### src/rtl/alu_riscv_mdu.sv
// alu_riscv_mdu: multi-cycle RV32I ALU/compare unit with RV32M multiply/divide.
//
// Ports:
//   clk_i, rst_i            clock, asynchronous active-high reset
//   flush_i                 synchronous abort of any in-flight operation
//   req_valid_i/req_ready_o request handshake (ready only in IDLE and out of reset)
//   mdu_en_i                1: M-extension op from mdu_op_i, 0: base op from alu_op_i
//   alu_op_i, mdu_op_i      opcodes (alu_opcodes_pkg encodings / RV32M funct3)
//   a_i, b_i                operands, captured at accept
//   rsp_valid_o/rsp_ready_i response handshake
//   result_o, flag_o        registered result and compare flag
//
// MUL* and DIV*/REM* run iteratively (one bit per cycle) on operand magnitudes,
// unless MUL_FAST=1 for the multiplies or the divide hits a special case.

package alu_opcodes_pkg;

    typedef enum logic [4:0] {
        ALU_ADD  = 5'd0,
        ALU_SUB  = 5'd1,
        ALU_SLL  = 5'd2,
        ALU_SLT  = 5'd3,
        ALU_SLTU = 5'd4,
        ALU_XOR  = 5'd5,
        ALU_SRL  = 5'd6,
        ALU_SRA  = 5'd7,
        ALU_OR   = 5'd8,
        ALU_AND  = 5'd9,
        ALU_EQ   = 5'd10,
        ALU_NE   = 5'd11,
        ALU_LTS  = 5'd12,
        ALU_GES  = 5'd13,
        ALU_LTU  = 5'd14,
        ALU_GEU  = 5'd15
    } alu_op_e;

    typedef enum logic [2:0] {
        MDU_MUL    = 3'b000,
        MDU_MULH   = 3'b001,
        MDU_MULHSU = 3'b010,
        MDU_MULHU  = 3'b011,
        MDU_DIV    = 3'b100,
        MDU_DIVU   = 3'b101,
        MDU_REM    = 3'b110,
        MDU_REMU   = 3'b111
    } mdu_op_e;

endpackage

module alu_riscv_mdu
    import alu_opcodes_pkg::*;
#(
    parameter int unsigned WIDTH    = 32,
    parameter bit          MUL_FAST = 1'b0
) (
    input  logic             clk_i,
    input  logic             rst_i,
    input  logic             flush_i,
    input  logic             req_valid_i,
    output logic             req_ready_o,
    input  logic             mdu_en_i,
    input  logic [4:0]       alu_op_i,
    input  logic [2:0]       mdu_op_i,
    input  logic [WIDTH-1:0] a_i,
    input  logic [WIDTH-1:0] b_i,
    output logic             rsp_valid_o,
    input  logic             rsp_ready_i,
    output logic [WIDTH-1:0] result_o,
    output logic             flag_o
);

    localparam int unsigned SW = $clog2(WIDTH);

    typedef enum logic [1:0] {S_IDLE, S_CALC, S_DONE} state_e;

    state_e           state_q, state_d;
    logic [SW-1:0]    cnt_q, cnt_d;
    logic [WIDTH-1:0] hi_q, hi_d;      // product high half / partial remainder
    logic [WIDTH-1:0] lo_q, lo_d;      // multiplier / dividend-then-quotient
    logic [WIDTH-1:0] opb_q, opb_d;    // multiplicand / divisor magnitude
    logic [2:0]       mop_q, mop_d;
    logic             neg_q, neg_d;
    logic [WIDTH-1:0] result_q, result_d;
    logic             flag_q, flag_d;

    // Base ALU
    logic [WIDTH-1:0] base_res;
    logic             base_flag;
    logic             lt_s, lt_u;
    logic [SW-1:0]    shamt;

    assign lt_s  = $signed(a_i) < $signed(b_i);
    assign lt_u  = a_i < b_i;
    assign shamt = b_i[SW-1:0];

    always_comb begin
        base_res  = '0;
        base_flag = 1'b0;
        case (alu_op_i)
            ALU_ADD:  base_res = a_i + b_i;
            ALU_SUB:  base_res = a_i - b_i;
            ALU_SLL:  base_res = a_i << shamt;
            ALU_SLT:  base_res = {{(WIDTH-1){1'b0}}, lt_s};
            ALU_SLTU: base_res = {{(WIDTH-1){1'b0}}, lt_u};
            ALU_XOR:  base_res = a_i ^ b_i;
            ALU_SRL:  base_res = a_i >> shamt;
            ALU_SRA:  base_res = $unsigned($signed(a_i) >>> shamt);
            ALU_OR:   base_res = a_i | b_i;
            ALU_AND:  base_res = a_i & b_i;
            ALU_EQ:   base_flag = (a_i == b_i);
            ALU_NE:   base_flag = (a_i != b_i);
            ALU_LTS:  base_flag = lt_s;
            ALU_GES:  base_flag = ~lt_s;
            ALU_LTU:  base_flag = lt_u;
            ALU_GEU:  base_flag = ~lt_u;
            default:  ;
        endcase
    end

    // MDU request decode (operands as presented at accept)
    logic             is_mul, a_sgn, b_sgn, a_neg, b_neg;
    logic [WIDTH-1:0] a_mag, b_mag, special_res;
    logic             neg_start, div_zero, div_ovf;
    logic [2*WIDTH-1:0] fa, fb, fp;
    logic [WIDTH-1:0] fast_res;

    always_comb begin
        is_mul = ~mdu_op_i[2];
        if (is_mul) begin
            a_sgn = (mdu_op_i == MDU_MULH) || (mdu_op_i == MDU_MULHSU);
            b_sgn = (mdu_op_i == MDU_MULH);
        end else begin
            a_sgn = ~mdu_op_i[0];
            b_sgn = ~mdu_op_i[0];
        end
        a_neg = a_sgn & a_i[WIDTH-1];
        b_neg = b_sgn & b_i[WIDTH-1];
        a_mag = a_neg ? (~a_i + 1'b1) : a_i;
        b_mag = b_neg ? (~b_i + 1'b1) : b_i;
        // REM takes the dividend's sign; DIV and MUL* the xor of both signs
        if (!is_mul && mdu_op_i[1]) neg_start = a_neg;
        else                        neg_start = a_neg ^ b_neg;

        div_zero = ~is_mul & (b_i == '0);
        div_ovf  = ~is_mul & ~mdu_op_i[0] & (b_i == '1)
                 & (a_i == {1'b1, {(WIDTH-1){1'b0}}});
        if (div_zero) special_res = mdu_op_i[1] ? a_i : '1;
        else          special_res = mdu_op_i[1] ? '0  : a_i;

        fa = a_sgn ? {{WIDTH{a_i[WIDTH-1]}}, a_i} : {{WIDTH{1'b0}}, a_i};
        fb = b_sgn ? {{WIDTH{b_i[WIDTH-1]}}, b_i} : {{WIDTH{1'b0}}, b_i};
        fp = fa * fb;
        fast_res = (mdu_op_i == MDU_MUL) ? fp[WIDTH-1:0] : fp[2*WIDTH-1:WIDTH];
    end

    // One iteration step of shift-add multiply / restoring divide
    logic [WIDTH:0]     mul_sum, r_sh, r_diff;
    logic [2*WIDTH-1:0] prod_n, prod_f;
    logic [WIDTH-1:0]   hi_n, lo_n, div_sel, final_res;

    always_comb begin
        mul_sum = {1'b0, hi_q} + (lo_q[0] ? {1'b0, opb_q} : '0);
        prod_n  = {mul_sum, lo_q[WIDTH-1:1]};
        r_sh    = {hi_q, lo_q[WIDTH-1]};
        r_diff  = r_sh - {1'b0, opb_q};
        if (!mop_q[2]) begin
            hi_n = prod_n[2*WIDTH-1:WIDTH];
            lo_n = prod_n[WIDTH-1:0];
        end else if (!r_diff[WIDTH]) begin
            hi_n = r_diff[WIDTH-1:0];
            lo_n = {lo_q[WIDTH-2:0], 1'b1};
        end else begin
            hi_n = r_sh[WIDTH-1:0];
            lo_n = {lo_q[WIDTH-2:0], 1'b0};
        end
        prod_f  = neg_q ? (~prod_n + 1'b1) : prod_n;
        div_sel = mop_q[1] ? hi_n : lo_n;
        if (!mop_q[2])
            final_res = (mop_q == MDU_MUL) ? prod_f[WIDTH-1:0] : prod_f[2*WIDTH-1:WIDTH];
        else
            final_res = neg_q ? (~div_sel + 1'b1) : div_sel;
    end

    // Next-state / datapath control
    always_comb begin
        state_d  = state_q;
        cnt_d    = cnt_q;
        hi_d     = hi_q;
        lo_d     = lo_q;
        opb_d    = opb_q;
        mop_d    = mop_q;
        neg_d    = neg_q;
        result_d = result_q;
        flag_d   = flag_q;

        if (flush_i) begin
            state_d = S_IDLE;
        end else begin
            case (state_q)
                S_IDLE: begin
                    if (req_valid_i) begin
                        if (!mdu_en_i) begin
                            result_d = base_res;
                            flag_d   = base_flag;
                            state_d  = S_DONE;
                        end else begin
                            flag_d = 1'b0;
                            if (div_zero || div_ovf) begin
                                result_d = special_res;
                                state_d  = S_DONE;
                            end else if (is_mul && MUL_FAST) begin
                                result_d = fast_res;
                                state_d  = S_DONE;
                            end else begin
                                state_d = S_CALC;
                                cnt_d   = SW'(WIDTH-1);
                                hi_d    = '0;
                                lo_d    = is_mul ? b_mag : a_mag;
                                opb_d   = is_mul ? a_mag : b_mag;
                                mop_d   = mdu_op_i;
                                neg_d   = neg_start;
                            end
                        end
                    end
                end
                S_CALC: begin
                    hi_d  = hi_n;
                    lo_d  = lo_n;
                    cnt_d = cnt_q - 1'b1;
                    if (cnt_q == '0) begin
                        result_d = final_res;
                        cnt_d    = '0;
                        state_d  = S_DONE;
                    end
                end
                S_DONE: begin
                    if (rsp_ready_i) state_d = S_IDLE;
                end
                default: state_d = S_IDLE;
            endcase
        end
    end

    always_ff @(posedge clk_i or posedge rst_i) begin
        if (rst_i) begin
            state_q  <= S_IDLE;
            cnt_q    <= '0;
            hi_q     <= '0;
            lo_q     <= '0;
            opb_q    <= '0;
            mop_q    <= '0;
            neg_q    <= 1'b0;
            result_q <= '0;
            flag_q   <= 1'b0;
        end else begin
            state_q  <= state_d;
            cnt_q    <= cnt_d;
            hi_q     <= hi_d;
            lo_q     <= lo_d;
            opb_q    <= opb_d;
            mop_q    <= mop_d;
            neg_q    <= neg_d;
            result_q <= result_d;
            flag_q   <= flag_d;
        end
    end

    assign req_ready_o = (state_q == S_IDLE) & ~rst_i;
    assign rsp_valid_o = (state_q == S_DONE);
    assign result_o    = result_q;
    assign flag_o      = flag_q;

endmodule

### config.mk
export PLATFORM = ihp-sg13g2
export DESIGN_NAME = alu_riscv_mdu
export DESIGN_NICKNAME = d
export VERILOG_FILES = /design/src/rtl/alu_riscv_mdu.sv
export SDC_FILE = /design/constraint.sdc
export NUM_CORES = 2
export LEC_CHECK = 0
export ABC_CLOCK_PERIOD_IN_PS = 10400
export BUFFER_PORTS_ARGS = -buffer_cell sg13g2_buf_2
export CAP_MARGIN = 20
export CORE_MARGIN = 25
export CORE_UTILIZATION = 55
export CTS_CLUSTER_DIAMETER = 80
export DETAILED_ROUTE_END_ITERATION = 16
export PLACE_DENSITY_LB_ADDON = 0.08
export SYNTH_ARGS = -nofsm -noshare
export SYNTH_HDL_FRONTEND = slang
export SYNTH_SLANG_ARGS = --single-unit
### constraint.sdc
create_clock -name clk_i -period 10.4 [get_ports clk_i]
set_clock_uncertainty 0.15 [all_clocks]
set_input_delay 3.12 -clock clk_i [delete_from_list [all_inputs] [get_ports clk_i]]
set_output_delay 3.12 -clock clk_i [all_outputs]
set_load 0.01 [all_outputs]
Word-level counts from Yosys, hierarchy flattened
Cells that the tools add are included.
{"block": "op_classes", "add_sub_neg": 9, "shifts": 3, "n_eq_ne": 31, "bitwise": 21, "n_mux": 48, "n_reduce_logical": 14, "order_cmp": 2}
{"cell": "32-bit 2-to-1 mux", "n": 25}
{"cell": "32-bit case mux with 10 select lines", "n": 1}
{"cell": "32-bit case mux with 2 select lines", "n": 3}
{"cell": "32-bit by 1-bit adder with 32-bit output (second input constant)", "n": 3}
{"cell": "32-bit inverter", "n": 3}
{"cell": "64-bit by 1-bit adder with 64-bit output (second input constant)", "n": 1}
{"cell": "32-bit equality test (second input constant)", "n": 2}
{"cell": "32-bit < comparator", "n": 2}
{"cell": "64-bit 2-to-1 mux", "n": 1}
{"cell": "64-bit inverter", "n": 1}
{"cell": "5-bit by 4-bit equality test with 1-bit output (second input constant)", "n": 8}
{"cell": "32-bit by 32-bit adder with 33-bit output", "n": 1}
{"cell": "33-bit by 32-bit subtractor with 33-bit output", "n": 1}
{"cell": "32-bit adder", "n": 1}
{"cell": "32-bit bitwise AND", "n": 1}
{"cell": "32-bit equality test", "n": 1}
{"cell": "32-bit zero test", "n": 1}
{"cell": "32-bit inequality test", "n": 1}
{"cell": "32-bit OR", "n": 1}
{"cell": "32-bit by 5-bit left shift with 32-bit output", "n": 1}
{"cell": "32-bit by 5-bit right shift with 32-bit output", "n": 1}
{"cell": "32-bit by 5-bit >>> shifter with 32-bit output", "n": 1}
{"cell": "32-bit subtractor", "n": 1}
{"cell": "32-bit XOR", "n": 1}
{"cell": "other kinds (28)", "n": 65}
{"block": "word_totals", "wordCells": 137, "input_bits": 78, "register_bits": 140, "out_inout_bits": 35}

Depth between registers and ports, before layout
{"block": "depth", "ltp_word": 10, "mapped_depth": 30, "ltp_nobuf": 19}

Least setup slack after synthesis
Ideal clock, no wire load.
{"block": "synth_timing", "path_kind": "input to output", "from": "input port rst_i", "to": "output port req_ready_o", "arrival_ps": 3249, "slack_ps": 3881, "n_path_buf": 0, "path_stages": 1, "cell_sequence": "nor3_1"}
{"block": "synth_between", "elab_chain_len": 2}
{"item": "from (decl)", "line": "57", "rtl": "input logic rst_i,"}
{"item": "1-bit inverter", "line": "268", "rtl": "assign req_ready_o = (state_q == S_IDLE) & ~rst_i;"}
{"item": "1-bit bitwise AND", "line": "268"}
{"item": "to (decl)", "line": "60", "rtl": "output logic req_ready_o,"}
Every way passes these cells.

Worst setup path in the final report
{"block": "layout_timing", "from": "input port b_i[3]", "to": "register result_q[10] (netlist: result_o[10])"}
{"block": "layout_between", "elab_chain_len": 7}
{"item": "from (decl)", "line": "65", "rtl": "input logic [WIDTH-1:0] b_i,"}
{"item": "parallel branches: the longest is 7 deep, another holds 32-bit subtractor"}
{"item": "to (signal assigned)", "line": "263", "rtl": "result_q <= result_d;"}
{"item": "to (decl)", "line": "83", "rtl": "logic [WIDTH-1:0] result_q, result_d;"}
Parallel ways; which one is timed is not known. The select of a mux whose other input is x is not followed.
A chain may end at the register's enable or synchronous reset.

==> results.yml <==
worst_setup_path:
  worst_path_most_repeated_cell: "buf_1"
  crit_family: "simple AND/OR/NAND/NOR gates"
  slowest_stage: "nor4_2"
  reg2reg_depth: 19
  crit_path_max_fanout: 8
  cp-start-kind: "input port"
  worstPathRequired_ns: 10.41
  cp_num_cells: 26
  path_buf_inv: 8
  crit_type: "input port to flop"
  end_kind: "flop"
  cp_slowest_stage_delay_ns: 0.40
  critPathArrivalTime_ns: 7.87
routing:
  ant_nets: 0
  routed_wl_um: 149000
  drc: 0
  detail_route.vias_per_cell: 7.29
  top_layer: "Metal5"
  metal2Wirelength_um: 68900
  dr_total_vias: 33500
  post_drt_wl_per_cell_um: 32.5
  drt_iter0_markers: 3503
  dr_wl_metal3_um: 62300
  dr_wl_metal4_um: 17300
  dr.pass1.iters: 5
timing:
  drv_slew: 0
  finalHoldViolCount: 0
  rsz0062_at_grt: "false"
  period_needed_ns: 7.86
  setup_viol_count_final: 0
  worstMarginPinSlew_ns: 0.914
  fin_setup_tns_ns: 0
  fanout_violations: 1
  slew_headroom_pct: 63.6
  fmax_mhz: 127
  period_share_pct: 75.5
min_path:
  holdCritPathClass: "flop to flop"
  hold_depth: 2
synth:
  synth_cells: 4557
  synthTopCellsByArea: "dfrbpq_1 14%, o21ai_1 9.5%, a21oi_1 7.9%"
  netlist-cell-type-count: 38
  synth_area_sq_um: 49500
  synth_warnings: 1
  seq_area_frac_synth_pct: 13.8
  synth_top_area_share_pct: 13.8
  syn_area_per_cell_sq_um: 10.9
  synth_seq_cells: 140
  synth_top_flop_cell: "dfrbpq_1"
  synth_top_cell_by_area: "dfrbpq_1"
  synthesis.nets: 4635
die:
  die_x_um: 350
  num_rows: 79
  tap_cells: 0
  coreArea_sq_um: 89400
  die_h_um: 350
  ioPinCount: 113
  die_area_sq_um: 123000
  start_util_pct: 55.4
power:
  peakVddDrop_mv: 2.73
  leakage_nw: 2560
  power.density_nw_per_um2: 83.1
layout:
  final_cell_mix: "518 x o21ai_1, 509 x nand2_1, 508 x nor2_1"
  diodes: 0
  finish.utilization_pct: 57.3
  filler_cell_count: 5482
  final_layout_size_suffix_gt1_share_pct: 4.05
  fin_nets: 4658
  syn_to_final_growth_pct: 3.40
  layout_commonest_cell: "o21ai_1"
outcome:
  status: "complete, but fails checks"
  failed_checks: "fanout limit"
placed_design:
  port_buffers: 112
  gp_congestion: 0.630
  hpwl_um: 124000
global_route:
  antenna_found_initial: 0
  overflow: 0
  grt_pass1_vias: 30600
  grt.total_usage_pct: 15.3
  grt_pass1_wl_um: 219000
  grt_max_degree: 17
clock_tree:
  numCtsBuffers: 49
  cts_tree: "done"
  worstSkewPairLatency_ns: 0.31
  h-tree-depth: 5
  cts_hold_buf: 0
  clkSlewWorstSetupHoldPaths_ns: 0.02
  clockBufferDepth: 3
  clock-sinks: 140
  root_buffer: "buf_16"
  cts_setup_buffers: 0
  cts-resized-gates: 0
job:
  cap_violations: 0
==> registers in the layout, summed over array words and instances (netlist names) <==
register  count
hi_q         32
lo_q         32
opb_q        32
result_o     32
cnt_q         5
mop_q         3
state_q       2
flag_o        1
neg_q         1
==> stage by stage <==
stage	hold WS [ns]	std cells	total power, mW	instance area (sq um)	setup WS (ns)
floorplan	0.119	4557	2.75	49500	3.88
global placement	0.119	4529	3.24	48900	2.50
detailed placement	0.126	4529	3.25	48900	2.40
CTS	0.131	4590	4.20	51200	2.73
global route	0.143	4590	4.51	51200	2.17
finish	0.130	4590	4.25	51200	2.54
==> Yosys cell counts (102+ instances only) <==
| master | instances |
|---|---|
| o21ai_1 | 518 |
| nand2_1 | 509 |
| nor2_1 | 508 |
| buf_1 | 484 |
| a21oi_1 | 429 |
| mux2_1 | 211 |
| xnor2_1 | 173 |
| inv_1 | 161 |
| nor3_1 | 152 |
| nand3_1 | 144 |
| dfrbpq_1 | 140 |
| a221oi_1 | 134 |
| a22oi_1 | 113 |
| nand2b_1 | 102 |
==> cell type report <==
cell class | count | area (sq um) | share of cell area [%]
multi-input combinational | 3630 | 36700 | 71.6
sequential | 140 | 6860 | 13.4
clock buffer | 49 | 2220 | 4.34
inverter | 164 | 898 | 1.75
timing repair buffer | 595 | 4520 | 8.83
clock inverter | 12 | 65.3 | 0.128
==> tightest hold or removal path: stages (launching register included) <==
cell and delay, ns:
dfrbpq_1 0.17, nand2_1 0.04, o21ai_1 0.04
==> logic make-up after synthesis <==
logic type	synth area share [%]
flip-flops	13.8
multiplexers	8.50
AO/OA/AOI/OAI	26.3
AND/OR/NAND/NOR	32.8
buffers and inverters	12.2
XOR/XNOR	6.39
==> report_power, final <==
group          internal, mW  switching, mW
Clock                 0.685          0.257
Sequential            0.938          0.146
Combinational         0.814           1.41
Total                  2.44           1.81
==> per-layer routing <==
metal	up-vias	GRT usage [%]
Metal3	1876	23.0
Metal1	15800	-
Metal4	82	1.99
Metal2	15700	38.1
Metal5	-	0
==> path summary, 6_finish.rpt <==
kind	start	endpoint	slack, ns
setup / recovery	b_i[3]	result_o[10]$_DFFE_PP0P_	2.54
hold / removal	result_o[5]$_DFFE_PP0P_	result_o[5]$_DFFE_PP0P_	0.13
setup reg to reg	opb_q[0]$_DFFE_PP0P_	result_o[19]$_DFFE_PP0P_	4.80
hold reg to reg	result_o[5]$_DFFE_PP0P_	result_o[5]$_DFFE_PP0P_	0.13
max in group asynchronous	rst_i	opb_q[11]$_DFFE_PP0P_	5.67
min in group asynchronous	rst_i	result_o[3]$_DFFE_PP0P_	2.95
(Power assumes the default switching activity.)
